===== config.mk =====
export PLATFORM = asap7
export DESIGN_NAME = hazard_scoreboard
export DESIGN_NICKNAME = d
export VERILOG_FILES = /design/src/rtl/hazard_pkg.sv /design/src/rtl/flush_timer.sv /design/src/rtl/hazard_scoreboard.sv
export SDC_FILE = /design/constraint.sdc
export NUM_CORES = 1
export LEC_CHECK = 0
export BUFFER_PORTS_ARGS = -buffer_cell BUFx2_ASAP7_75t_R
export CAP_MARGIN = 25
export CORE_MARGIN = 1
export CORE_UTILIZATION = 58
export CORNER = WC
export CTS_CLUSTER_SIZE = 28
export DETAILED_ROUTE_END_ITERATION = 8
export PLACE_DENSITY = 0.83
export SKIP_CTS_REPAIR_TIMING = 1
export SYNTH_ARGS = -nofsm -noshare
export SYNTH_HDL_FRONTEND = slang
export SYNTH_SLANG_ARGS = --single-unit

===== constraint.sdc =====
# times in ps, capacitances in fF
create_clock -name clk -period 872 [get_ports clk]
set_input_delay 87.2 -clock clk [delete_from_list [all_inputs] [get_ports clk]]
set_output_delay 87.2 -clock clk [all_outputs]
set_load 10 [all_outputs]

===== src/rtl/hazard_pkg.sv =====
// Shared types and constants for the pipeline hazard controller.
package hazard_pkg;

  localparam int unsigned REG_NUM_BITWIDTH_DEF = 5;
  localparam int unsigned NUM_REGS             = 2**REG_NUM_BITWIDTH_DEF;

  typedef enum logic {
    ST_IDLE  = 1'b0,
    ST_FLUSH = 1'b1
  } flush_state_t;

endpackage


===== src/rtl/flush_timer.sv =====
// Holds if_flush for FLUSH_CYCLES cycles after a taken branch; a new branch
// during the window restarts it.
module flush_timer
  import hazard_pkg::*;
#(
  parameter int unsigned FLUSH_CYCLES = 2
) (
  input  logic clk,
  input  logic rst,
  input  logic ex_branchTaken,
  output logic if_flush
);

  localparam int unsigned CW = (FLUSH_CYCLES > 1) ? $clog2(FLUSH_CYCLES) : 1;
  localparam logic [CW-1:0] RELOAD = CW'(FLUSH_CYCLES - 1);

  flush_state_t  state, state_n;
  logic [CW-1:0] cnt, cnt_n;

  always_ff @(posedge clk or posedge rst) begin
    if (rst) begin
      state <= ST_IDLE;
      cnt   <= '0;
    end else begin
      state <= state_n;
      cnt   <= cnt_n;
    end
  end

  // The branch cycle itself is covered combinationally, so FLUSH lasts
  // FLUSH_CYCLES-1 cycles and is skipped entirely when that is zero.
  always_comb begin
    state_n = state;
    cnt_n   = cnt;
    case (state)
      ST_IDLE: begin
        if (ex_branchTaken && (RELOAD != '0)) begin
          state_n = ST_FLUSH;
          cnt_n   = RELOAD;
        end
      end
      ST_FLUSH: begin
        if (ex_branchTaken) begin
          cnt_n = RELOAD;
        end else if (cnt <= CW'(1)) begin
          state_n = ST_IDLE;
          cnt_n   = '0;
        end else begin
          cnt_n = cnt - CW'(1);
        end
      end
      default: begin
        state_n = ST_IDLE;
        cnt_n   = '0;
      end
    endcase
  end

  assign if_flush = ex_branchTaken | (state == ST_FLUSH);

endmodule


===== src/rtl/hazard_scoreboard.sv =====
// Load-use / scoreboard / structural hazard detection with pending-register
// tracking. Optional HAZARD_WB_BYPASS_EN lets a same-cycle writeback clear a
// source hazard.
module hazard_scoreboard
  import hazard_pkg::*;
#(
  parameter int unsigned REG_NUM_BITWIDTH = REG_NUM_BITWIDTH_DEF,
  parameter int unsigned MAX_OUTSTANDING  = 4,
  parameter int unsigned CNT_BITWIDTH     = 3,
  parameter int unsigned FLUSH_CYCLES     = 2
) (
  input  logic                          clk,
  input  logic                          rst,
  input  logic                          if_valid,
  input  logic [REG_NUM_BITWIDTH-1:0]   if_Rs1,
  input  logic [REG_NUM_BITWIDTH-1:0]   if_Rs2,
  input  logic                          id_memRead,
  input  logic [REG_NUM_BITWIDTH-1:0]   id_Rd,
  input  logic                          issue_long,
  input  logic [REG_NUM_BITWIDTH-1:0]   issue_Rd,
  input  logic                          wb_valid,
  input  logic [REG_NUM_BITWIDTH-1:0]   wb_Rd,
  input  logic                          ex_branchTaken,
  output logic                          stall,
  output logic                          PCWrite,
  output logic                          id_doNOP,
  output logic                          if_flush,
  output logic [2**REG_NUM_BITWIDTH-1:0] pending_mask,
  output logic [CNT_BITWIDTH-1:0]       pending_count
);

  localparam int unsigned NREG = 2**REG_NUM_BITWIDTH;
  localparam logic [CNT_BITWIDTH-1:0] CNT_MAX = CNT_BITWIDTH'(MAX_OUTSTANDING);

  logic            rs1_sb, rs2_sb, load_use, sb_hazard, struct_hazard;
  logic            accept, clear;
  logic [NREG-1:0] mask_n;
  logic [CNT_BITWIDTH-1:0] count_n;

  flush_timer #(.FLUSH_CYCLES(FLUSH_CYCLES)) u_flush_timer (
    .clk            (clk),
    .rst            (rst),
    .ex_branchTaken (ex_branchTaken),
    .if_flush       (if_flush)
  );

`ifdef HAZARD_WB_BYPASS_EN
  // The register file forwards a same-cycle writeback to the read port.
  assign rs1_sb = pending_mask[if_Rs1] & ~(wb_valid && (wb_Rd == if_Rs1));
  assign rs2_sb = pending_mask[if_Rs2] & ~(wb_valid && (wb_Rd == if_Rs2));
`else
  assign rs1_sb = pending_mask[if_Rs1];
  assign rs2_sb = pending_mask[if_Rs2];
`endif

  assign load_use      = id_memRead && (id_Rd != '0) &&
                         ((id_Rd == if_Rs1) || (id_Rd == if_Rs2));
  assign sb_hazard     = rs1_sb | rs2_sb;
  assign struct_hazard = issue_long && (pending_mask[issue_Rd] || (pending_count == CNT_MAX));

  assign stall    = if_valid & (load_use | sb_hazard | struct_hazard) & ~if_flush;
  assign PCWrite  = ~stall;
  assign id_doNOP = stall;

  assign accept = if_valid & issue_long & ~stall & ~if_flush & (issue_Rd != '0);
  assign clear  = wb_valid & pending_mask[wb_Rd];

  // Set is applied after clear so a same-register pair leaves the bit set.
  always_comb begin
    mask_n  = pending_mask;
    count_n = pending_count;
    if (clear)  mask_n[wb_Rd]    = 1'b0;
    if (accept) mask_n[issue_Rd] = 1'b1;
    mask_n[0] = 1'b0;
    if (accept && !clear)      count_n = pending_count + CNT_BITWIDTH'(1);
    else if (clear && !accept) count_n = pending_count - CNT_BITWIDTH'(1);
  end

  always_ff @(posedge clk or posedge rst) begin
    if (rst) begin
      pending_mask  <= '0;
      pending_count <= '0;
    end else begin
      pending_mask  <= mask_n;
      pending_count <= count_n;
    end
  end

endmodule


==> reports/results.ini, run 1 <==
[outcome]
run_status = finished, final reports clean

[layout]
syn_to_final_growth_pct = 6.26
num_antenna_cells = 0
seq_area_um2 = 13.3
utilization_pct = 62.8
nNetsFinal = 576
fin_cells = 616
multiInputGateArea_um2 = 34.0
fin_area_um2 = 59.7
drive_above_1_share_pct = 34.0
fillCellCount = 537

[clock_tree]
clockBufferDepth = 2
cts_root_buf = BUFx2
clkTransAtPathRegs_ps = 59
worstSkewPairLatency_ps = 83
cts_tree = done
htreeDepth = 2
cts_made_buffers = 5
cts.sinks = 35

[routing]
dr_total_vias = 4922
drt_iter0_markers = 217
wl_per_cell_um = 2.30
vias_per_cell = 7.99
postRouteAntennaNets = 0
wirelength_um = 1420
remaining_drc_errors = 0
dr.pass1.iters = 5

[timing]
fmax_ghz = 1.25
rsz0062_at_grt = false
timing.final.crit_period_ps = 799
finalSetupViolations = 0
fin_skew_ps = 9.98
finalHoldViolations = 0
fin_crit_sh_pct = 91.7
maxSlewViolCount = 0
timing.slew.headroom_pct = 32.9
finalSetupTns_ps = 0
worst_pin_slew_ps = 215
layout_setup_ws_ps = 72.8

[yosys]
netlist_instances = 492
seq_area_frac_synth_pct = 23.6
ys_ff_latch = 35
synth_top_area_share_pct = 23.6
syn-mean-instance-area_um2 = 0.114
syn_area_um2 = 56.1
yosysUniqueCellTypes = 35
ys_top_cells_by_area = DFFASRHQNx1, NAND2x1, OA211x2, AO32x1, BUFx3
ys_warn_count = 1
synth_top_area_cell = DFFASRHQNx1

[setup_path]
cp-start-kind = flip-flop
max_stage_delay_ps = 128
end_kind = output port
cp_max_fo = 10
cpMaxStageDelayCell = DFFASRHQNx1
critical_path_class = reg2out
path_cells = INVx1 > AO21x1 > AO222x2 > OR4x1 > OA211x2 > OR4x1 > BUFx2 > AND2x2 > INVx1 > BUFx2
cp.required_ps = 785
worstPathArrival_ps = 712
ff2ff_path_depth = 12

[place]
place.detailed.hpwl_um = 1110
numPlacedInstances = 607
dpl_worst_slack_ps = 77.8
place_area_um2 = 59.0
numPortBuffers = 69
gp_congestion = 0.627

[power_and_ir_drop]
leakagePower_nw = 621
irDropWorstVdd_v = 0.000777
power.density_nw_per_um2 = 1780

[floorplan]
io_pins = 71
placementRows = 36
core_um2 = 95.0
die_width_um = 11.8
die_area_um2 = 140
start_util_pct = 59.1
die_h_um = 11.8

[global_route]
grt_usage_pct = 12.1
grt_max_degree = 35
grt-ovfl-total = 0
grt_pass1_wl_um = 2140
grt_pass1_vias = 4344

[run]
max_cap_viol_count = 0

[worst_hold_path]
worst_hold_path_type = in2async

through the flow:
step | hold WS [ps] | power, mW
global route | 14.5 | 0.109
floorplan | 68.3 | 0.0792
detailed placement | 96.6 | 0.0862
finish | 16.1 | 0.106
global placement | 96.2 | 0.0852
CTS | -2.07 | 0.105
per-layer routing:
layer | vias to the layer above | wire length (µm) | GRT usage [%] | part of all wire [%]
M7 | - | 0 | 0 | 0
M6 | 0 | 0 | 0 | 0
M5 | 2 | 59 | 3.43 | 4.2
M4 | 65 | 206 | 2.88 | 15
M3 | 494 | 716 | 25.7 | 50
M2 | 2561 | 435 | 26.5 | 31
M1 | 1800 | - | - | -
registers in the layout, indices dropped and copies added (netlist names):
name	cells
u_flush_timer.state	1
pending_mask	31
pending_count	3
where the power goes:
part / switching, mW / leakage, nW / internal, mW
Sequential: 0.00286 / 66.2 / 0.0261
Clock: 0.0140 / 8.25 / 0.00590
Combinational: 0.0355 / 547 / 0.0209
cells by family after synthesis:
family | synth area share (%)
AND/OR/NAND/NOR | 30.8
AO/OA/AOI/OAI | 26.6
buffers and inverters | 15.6
flip-flops | 23.6
XOR/XNOR | 2.86
other | 0.156
adder cells (fa/ha/maj) | 0.364
worst paths after layout:
kind                                            endpoint  slack, ps                  startpoint
max                                              PCWrite         73  pending_mask[27]$_DFF_PP0_
min                            pending_mask[8]$_DFF_PP0_         16                         rst
max reg2reg                 pending_count[2]$_DFFE_PP0P_        131  pending_mask[27]$_DFF_PP0_
min reg2reg                   pending_mask[17]$_DFF_PP0_        122  pending_mask[17]$_DFF_PP0_
max in group asynchronous     pending_mask[28]$_DFF_PP0_        708                         rst
min in group clk           u_flush_timer.state$_DFF_PP0_         24              ex_branchTaken
placed cells by master (no fill, tap or decap), drive strengths merged:
cell type,count
AO32,32
AO21,15
XOR2,10
AND3,30
AND4,4
NAND2,54
DFFASRHQN,35
AOI21,1
AO221,9
AOI22,2
AO31,1
AO33,1
OR3,32
AOI211,1
OR4,18
OA211,39
FA,1
AND2,12
OR2,14
AOI221,1
OAI21,4
INV,64
TIELO,1
OA21,20
AND5,1
NOR2,21
OR5,5
TIEHI,35
BUF,79
AO222,2
worst max-delay path: cells and delay by family (launching register included):
family          cells  cell delay [ps]
compound gates      3              166
flops               1              128
buf+inv             4              168
simple gates        3              164
cell type report:
class                           count  share of cell area, %
Tap cell                           72                   3.52
Inverter                           61                   4.50
Timing Repair Buffer               74                   9.07
Clock inverter                      3                  0.391
Sequential cell                    35                   22.2
Multi-Input combinational cell    330                   57.0
Tie cell                           36                   2.64
Clock buffer                        5                  0.611
cells in the mapped netlist:
master / count
DFFASRHQNx1: 35
AO32x1: 32
TIELOx1: 1
NOR2x2: 1
AND2x2: 12
OR4x1: 18
BUFx3: 35
AO221x1: 9
OA211x2: 39
AOI211x1: 1
INVx1: 61
OR2x2: 14
TIEHIx1: 1
OAI21x1: 4
NOR2x1: 20
AOI21x1: 1
OR3x1: 32
BUFx6f: 10
AO21x1: 15
AND3x1: 30
AO222x2: 2
AND4x1: 2
AO33x2: 1
BUFx2: 18
AOI22x1: 2
AND5x1: 1
OR5x1: 5
AO31x2: 1
FAx1: 1
AND4x2: 2
BUFx12f: 1
AOI221x1: 1
XOR2x2: 10
NAND2x1: 54
OA21x2: 20
Power figures use the tool's default switching activity.
==> run 2: changes to the inputs <==
--- a/config.mk
+++ b/config.mk
@@ -16,4 +16,7 @@
 export SKIP_CTS_REPAIR_TIMING = 1
 export SYNTH_ARGS = -nofsm -noshare
 export SYNTH_HDL_FRONTEND = slang
+export SYNTH_HIERARCHICAL = 1
+export SYNTH_MINIMUM_KEEP_SIZE = 0
 export SYNTH_SLANG_ARGS = --single-unit
+export TNS_END_PERCENT = 10
==> run 2 against run 1 <==
Combinational power increased by 7.9%. Sequential power increased by 8.3%. Via count decreased by 0.79%. Sequential share of layout area decreased by 0.32 points. Clock skew decreased by 1.3 ps. Maximum frequency increased by 4.6%. Largest cell class unchanged. Largest power group unchanged.
==> reports/results.ini, run 2 <==
[outcome]
run_status = finished, final reports clean

[setup_path]
cpMaxStageDelayCell = DFFASRHQNx1
ff2ff_path_depth = 12  ; unchanged
r2r_setup_slack_ps = 110  ; -21 ps
r2r_start = pending_mask[26]$_DFF_PP0_
end_kind = output port
cp_max_fo = 5  ; -5
crit_family = simple AND/OR/NAND/NOR gates
cp-start-kind = flip-flop
cp.required_ps = 785  ; about the same
worstPathArrival_ps = 677  ; -35 ps
critical_path_class = reg2out
reg2reg_to = pending_count[2]$_DFFE_PP0P_
path_cells = NAND2x1 > OA211x2 > OA21x2 > OR5x1 > OA21x2 > OR4x1 > BUFx2 > AND3x1 > INVx1 > BUFx2
max_stage_delay_ps = 137  ; +9 ps
path_buf_inv = 3  ; -1

[timing]
timing.final.crit_period_ps = 764  ; -35.0 ps
rsz0062_at_grt = false
timing.slew.headroom_pct = 23.8  ; -9.1 points
hold_ws_ps = 27.8  ; +11.7 ps
fmax_ghz = 1.31  ; +4.6%
fin_skew_ps = 8.69  ; -1.29 ps
finalSetupTns_ps = 0  ; unchanged
maxSlewViolCount = 0  ; unchanged
finalHoldViolations = 0  ; unchanged
worst_pin_slew_ps = 244  ; +29.2 ps
finalSetupViolations = 0  ; unchanged
fin_crit_sh_pct = 87.6  ; -4.0 points

[power_and_ir_drop]
power.density_nw_per_um2 = 1920  ; +7.9%
leakagePower_nw = 637  ; +2.6%
irDropWorstVdd_v = 0.000709  ; -8.8%

[yosys]
yosysUniqueCellTypes = 38  ; +8.6%
synth-main-ff-cell = DFFASRHQNx1
ys_top_cells_by_area = DFFASRHQNx1, NAND2x1, OA211x2, AO32x1, BUFx3
synth_top_area_cell = DFFASRHQNx1
seq_area_frac_synth_pct = 23.5  ; -0.15 points
ys_ff_latch = 35  ; unchanged
postSynth.asyncResetShare_pct = 100  ; unchanged
synth_common_cells = NAND2x1, INVx1, OA211x2
syn_area_um2 = 56.5  ; +0.65%
synth_top_area_share_pct = 23.5  ; -0.15 points
synth_most_common_cell = NAND2x1
syn-mean-instance-area_um2 = 0.114  ; about the same
netlist_instances = 495  ; +0.61%
ys_warn_count = 33  ; +32

[global_route]
grt_max_degree = 35  ; unchanged
grt_usage_pct = 12.3  ; +0.26 points
grt_pass1_wl_um = 2180  ; +2.0%
grt_pass1_vias = 4403  ; +1.4%
grt-ovfl-total = 0  ; unchanged

[layout]
multiInputGateArea_um2 = 34.6  ; +1.8%
largest_reg_flops = 31  ; unchanged
syn_to_final_growth_pct = 7.12
fillCellCount = 542  ; +0.93%
seq_area_um2 = 13.3  ; unchanged
regMostFlops = pending_mask
layout_commonest_cell = BUFx2
drive_above_1_share_pct = 35.1  ; +1.1 points
nNetsFinal = 582  ; +1.0%
final_cell_mix = BUFx2, NAND2x1, INVx1
num_antenna_cells = 0  ; unchanged
reg_top3 = pending_mask (31), pending_count (3), u_flush_timer/state (1)

[place]
numPortBuffers = 69  ; unchanged
place.detailed.hpwl_um = 1100  ; -0.77%
gp_congestion = 0.584  ; -6.9%

[clock_tree]
cts_made_buffers = 5  ; unchanged
htreeDepth = 2  ; unchanged
cts.sinks = 35  ; unchanged
cts_root_buf = BUFx2
worstSkewPairLatency_ps = 81  ; -2 ps
clkTransAtPathRegs_ps = 54  ; -5 ps
cts_tree = done
clockBufferDepth = 2  ; unchanged

[run]
max_cap_viol_count = 0  ; unchanged

[floorplan]
core_um2 = 95.5  ; +0.55%
placementRows = 36  ; unchanged
die_area_um2 = 141  ; +0.52%
io_pins = 71  ; unchanged
die_h_um = 11.9  ; +0.26%
start_util_pct = 59.2  ; about the same
die_width_um = 11.9  ; +0.26%

[routing]
dr_total_vias = 4883  ; -0.79%
wl_per_cell_um = 2.28  ; -0.89%
dr.pass1.iters = 4  ; -1
postRouteAntennaNets = 0  ; unchanged
vias_per_cell = 7.85  ; -1.7%
wirelength_um = 1420  ; about the same
remaining_drc_errors = 0  ; unchanged
drt_iter0_markers = 233  ; +7.4%

[worst_hold_path]
worst_hold_path_type = in2async

## run 2: layout make-up
type                    instances  area share, %
flip-flops and latches         35           21.9
multi-input cells             334           57.2
inverters                      62           4.55
clock buffers                   7           1.06
well taps                      72           3.47
clock inverters                 1          0.145
repair buffers                 75           9.03
tie cells                      36           2.60
## run 2: cells by family (layout without fill, tap and decap cells)
| group | Yosys count | count (layout) | synth area share (%) |
|---|---|---|---|
| AO/OA/AOI/OAI | 141 | 141 | 28.7 |
| XOR/XNOR | 10 | 10 | 2.84 |
| adder cells (fa/ha/maj) | 1 | 1 | 0.361 |
| buffers and inverters | 123 | 145 | 15.0 |
| flip-flops | 35 | 35 | 23.5 |
| other | 3 | 36 | 0.232 |
| AND/OR/NAND/NOR | 182 | 182 | 29.4 |
## run 2: worst max path at each step
stage / startpoint / end / slack [ps] / depth (start not counted)
5_1_grt: pending_mask[19]$_DFF_PP0_ / PCWrite / 85 / 10
4_1_cts: pending_mask[19]$_DFF_PP0_ / PCWrite / 108 / 10
6_report: pending_mask[26]$_DFF_PP0_ / PCWrite / 108 / 10
3_5_place_dp: issue_Rd[1] / pending_count[2]$_DFFE_PP0P_ / 33 / 14
3_3_place_gp: issue_Rd[1] / pending_count[2]$_DFFE_PP0P_ / 52 / 14
2_1_floorplan: pending_mask[25]$_DFF_PP0_ / pending_count[2]$_DFFE_PP0P_ / 94 / 12
## run 2: stage by stage
stage	instance area (µm²)	utilization (%)	std cells	setup slack, ps	power (mW)
finish	60.5	63.4	622	108	0.116
global route	60.5	63.4	622	85.1	0.120
CTS	60.4	63.2	620	108	0.116
detailed placement	59.7	62.5	612	33.4	0.0929
global placement	59.7	62.5	612	52.4	0.0920
floorplan	58.0	-	528	94.1	0.0851
## run 2: report_power, final
part | internal, mW | leakage (nW) | switching [mW]
combinational | 0.0225 | 558 | 0.0384
clock | 0.00971 | 11.3 | 0.0134
sequential | 0.0276 | 67.6 | 0.00375
## run 2: worst min-delay path, stage by stage
cell	delay (ps)
BUFx2	23
BUFx2	29
INVx1	13
## run 2: layer usage
| metal | wire length [µm] | share of wire, % | global-route usage [%] | up-vias |
|---|---|---|---|---|
| M1 | - | - | - | 1794 |
| M3 | 711 | 50 | 25.7 | 481 |
| M6 | 0 | 0 | 0 | 0 |
| M5 | 57 | 4.0 | 3.67 | 0 |
| M2 | 420 | 30 | 27.2 | 2546 |
| M7 | 0 | 0 | 0 | - |
| M4 | 229 | 16 | 3.40 | 62 |
==> run 3: changes to the inputs <==
--- a/config.mk
+++ b/config.mk
@@ -5,10 +5,11 @@
 export SDC_FILE = /design/constraint.sdc
 export NUM_CORES = 1
 export LEC_CHECK = 0
+export ABC_AREA = 1
 export BUFFER_PORTS_ARGS = -buffer_cell BUFx2_ASAP7_75t_R
 export CAP_MARGIN = 25
 export CORE_MARGIN = 1
-export CORE_UTILIZATION = 58
+export CORE_UTILIZATION = 59
 export CORNER = WC
 export CTS_CLUSTER_SIZE = 28
 export DETAILED_ROUTE_END_ITERATION = 8
==> constraint.sdc (replaced) <==
# times in ps, capacitances in fF
create_clock -name clk -period 810 [get_ports clk]
set_input_delay 81 -clock clk [delete_from_list [all_inputs] [get_ports clk]]
set_output_delay 81 -clock clk [all_outputs]
set_load 10 [all_outputs]
==> run 3 against run 2 <==
Die area is 12% higher. Core utilization rose by 3.2 points. Global-route usage barely moved. Critical endpoint is now id_doNOP. Area after synthesis is 16% higher. Sequential share of layout area decreased by 3.4 points. Clock power increased by 15%. Flip-flop and latch count stayed put. Combinational power grew to 2.5 times the previous value. Non-clock buffer count is 3 lower. Setup slack better by 32 ps.
==> reports/results.ini, run 3 <==
[outcome]
run_status = finished, final reports clean

[setup_path]
crit_family = buffers and inverters
cp_max_fo = 28  ; +23
path_buf_inv = 5  ; +2
worstPathArrival_ps = 589  ; -88 ps
cpMaxStageDelayCell = BUFx2
cp-start-kind = input port
max_stage_delay_ps = 101  ; -36 ps
path_cells = BUFx2 > INVx3 > NAND2x1 > NAND2x1 > INVx1 > OAI21x1 > AOI21x1 > OAI21x1 > NAND2x1 > NOR2x2 > AO21x1 > INVx1 > BUFx2
end_kind = output port
cp.required_ps = 729  ; -56 ps
critical_path_class = in2out
cpMostUsedCell = NAND2x1

[power_and_ir_drop]
finalPower_mw = 0.253  ; +120%
irDropWorstVdd_v = 0.00180  ; +150%
leakagePower_nw = 651  ; +2.1%
power.density_nw_per_um2 = 3530  ; +84%

[timing]
timing.slew.headroom_pct = 25.2  ; +1.4 points
finalSetupViolations = 0  ; unchanged
worst_pin_slew_ps = 239  ; -4.35 ps
fin_crit_sh_pct = 82.7
fin_skew_ps = 9.83  ; +1.14 ps
timing.final.crit_period_ps = 670
rsz0062_at_grt = false
finalHoldViolations = 0  ; unchanged
maxSlewViolCount = 0  ; unchanged
finalSetupTns_ps = 0  ; unchanged
fmax_ghz = 1.49

[worst_hold_path]
worst_hold_path_type = in2async

[layout]
num_antenna_cells = 0  ; unchanged
final_cell_mix = BUFx2, INVx1, OAI21x1
layout_commonest_cell = BUFx2
syn_to_final_growth_pct = 8.95
largest_reg_flops = 31  ; unchanged
multiInputGateArea_um2 = 44.0  ; +27%
seq_area_um2 = 13.3  ; unchanged
reg_top3 = pending_mask (31), pending_count (3), u_flush_timer/state (1)
fillCellCount = 586  ; +8.1%
regMostFlops = pending_mask
nNetsFinal = 694  ; +19%
drive_above_1_share_pct = 23.6  ; -12 points

[routing]
dr.pass1.iters = 4  ; unchanged
remaining_drc_errors = 0  ; unchanged
dr_total_vias = 5487  ; +12%
vias_per_cell = 7.43  ; -5.3%
wirelength_m2_um = 523  ; +25%
wl_per_cell_um = 2.19  ; -4.1%
routed.top_layer = M6
m3_length_um = 840  ; +18%
wirelength_um = 1620  ; +14%
drt_iter0_markers = 92  ; -61%
m4_wirelength_um = 193  ; -16%
postRouteAntennaNets = 0  ; unchanged

[global_route]
grt_usage_pct = 12.3  ; about the same
grt_pass1_vias = 5043  ; +15%
grt_pass1_wl_um = 2530  ; +16%
grt_max_degree = 36  ; +2.9%
grt-ovfl-total = 0  ; unchanged

[place]
numPortBuffers = 69  ; unchanged
place.detailed.hpwl_um = 1290  ; +17%
gp_congestion = 0.623  ; +6.7%

[floorplan]
start_util_pct = 61.1  ; +1.9 points
die_area_um2 = 157  ; +12%
placementRows = 38  ; +5.6%
die_width_um = 12.5  ; +5.7%
die_h_um = 12.5  ; +5.7%
io_pins = 71  ; unchanged
core_um2 = 107  ; +13%

[yosys]
postSynth.asyncResetShare_pct = 100  ; unchanged
yosysUniqueCellTypes = 34  ; -11%
syn_area_um2 = 65.6  ; +16%
synth_top_area_cell = DFFASRHQNx1
ys_top_cells_by_area = DFFASRHQNx1, OAI21x1, AOI21x1, NAND2x1, NOR2x1
seq_area_frac_synth_pct = 20.2  ; -3.3 points
synth_most_common_cell = INVx1
ys_ff_latch = 35  ; unchanged
netlist_instances = 585  ; +18%
synth_top_area_share_pct = 20.2  ; -3.3 points
synth-main-ff-cell = DFFASRHQNx1
syn-mean-instance-area_um2 = 0.112  ; -1.7%
ys_warn_count = 33  ; unchanged
synth_common_cells = INVx1, OAI21x1, NAND2x1

[clock_tree]
clockBufferDepth = 2  ; unchanged
cts_tree = done
cts_root_buf = BUFx2
cts.sinks = 35  ; unchanged
worstSkewPairLatency_ps = 84  ; +3 ps
cts_made_buffers = 5  ; unchanged
htreeDepth = 2  ; unchanged
clkTransAtPathRegs_ps = 55  ; about the same

[run]
max_cap_viol_count = 0  ; unchanged

## run 3: cell count changes after synthesis, sizes merged, moves of 19 or more
cell	delta
BUF	-25
AOI21	+43
NOR2	+37
OR3	+19
OA211	-56
AO32	-31
OAI21	+58
INV	+29
## run 3: report_power, final
group,switching [mW],internal [mW]
Combinational,0.106,0.0472
Sequential,0.0188,0.0533
Clock,0.0146,0.0119
Total,0.140,0.112
## run 3: through the flow
step	cells	instance area [µm²]	utilization (%)	setup WS [ps]	hold WS [ps]
after CTS	736	71.4	66.4	143	-9.87
after global routing	738	71.5	66.5	112	10.1
final	738	71.5	66.5	140	16.3
after floorplan	618	67.1	-	44.7	58.9
after detailed placement	728	70.6	65.7	76.0	89.8
after global placement	728	70.6	65.7	97.5	86.4
## run 3: logic make-up (layout without fill, tap and decap cells)
logic type | Yosys count | after routing | share of synthesized area, %
xor gates and xnor gates | 11 | 11 | 2.71
adders and majority gates | 1 | 1 | 0.311
and+or+nand+nor | 229 | 229 | 32.7
DFF | 35 | 35 | 20.2
AOI/OAI and AO/OA | 179 | 179 | 31.3
other | 3 | 36 | 0.200
buffers and inverters | 127 | 171 | 12.5
## run 3: tightest hold or removal path: stages
cell	delay, ps
BUFx2	23
BUFx2	29
INVx1	13
## run 3: layout make-up
type,instances,area share [%]
Clock buffer,7,0.999
Clock inverter,1,0.122
Inverter,91,6.10
Multi-Input combinational cell,420,61.6
Sequential cell,35,18.6
Tap cell,76,3.10
Tie cell,36,2.20
Timing Repair Buffer,72,7.34
## run 3: worst paths after layout
check | endpoint | from | slack (ps) | cells after the start
max | id_doNOP | if_Rs1[0] | 140 | 13
min | u_flush_timer/state$_DFF_PP0_ | rst | 16 | 3
max reg2reg | pending_count[2]$_DFFE_PP0P_ | pending_mask[19]$_DFF_PP0_ | 143 | 16
min reg2reg | pending_count[1]$_DFFE_PP0P_ | pending_count[1]$_DFFE_PP0P_ | 91 | 1
max in group asynchronous | pending_mask[10]$_DFF_PP0_ | rst | 671 | 3
min in group clk | u_flush_timer/state$_DFF_PP0_ | ex_branchTaken | 17 | 2
## run 3: metal layers
layer  vias up  track usage (%)
M2        2903             27.0
M6           0                0
M3         499             26.4
M1        2014                -
M4          69             2.65
M7           -                0
M5           2             3.45
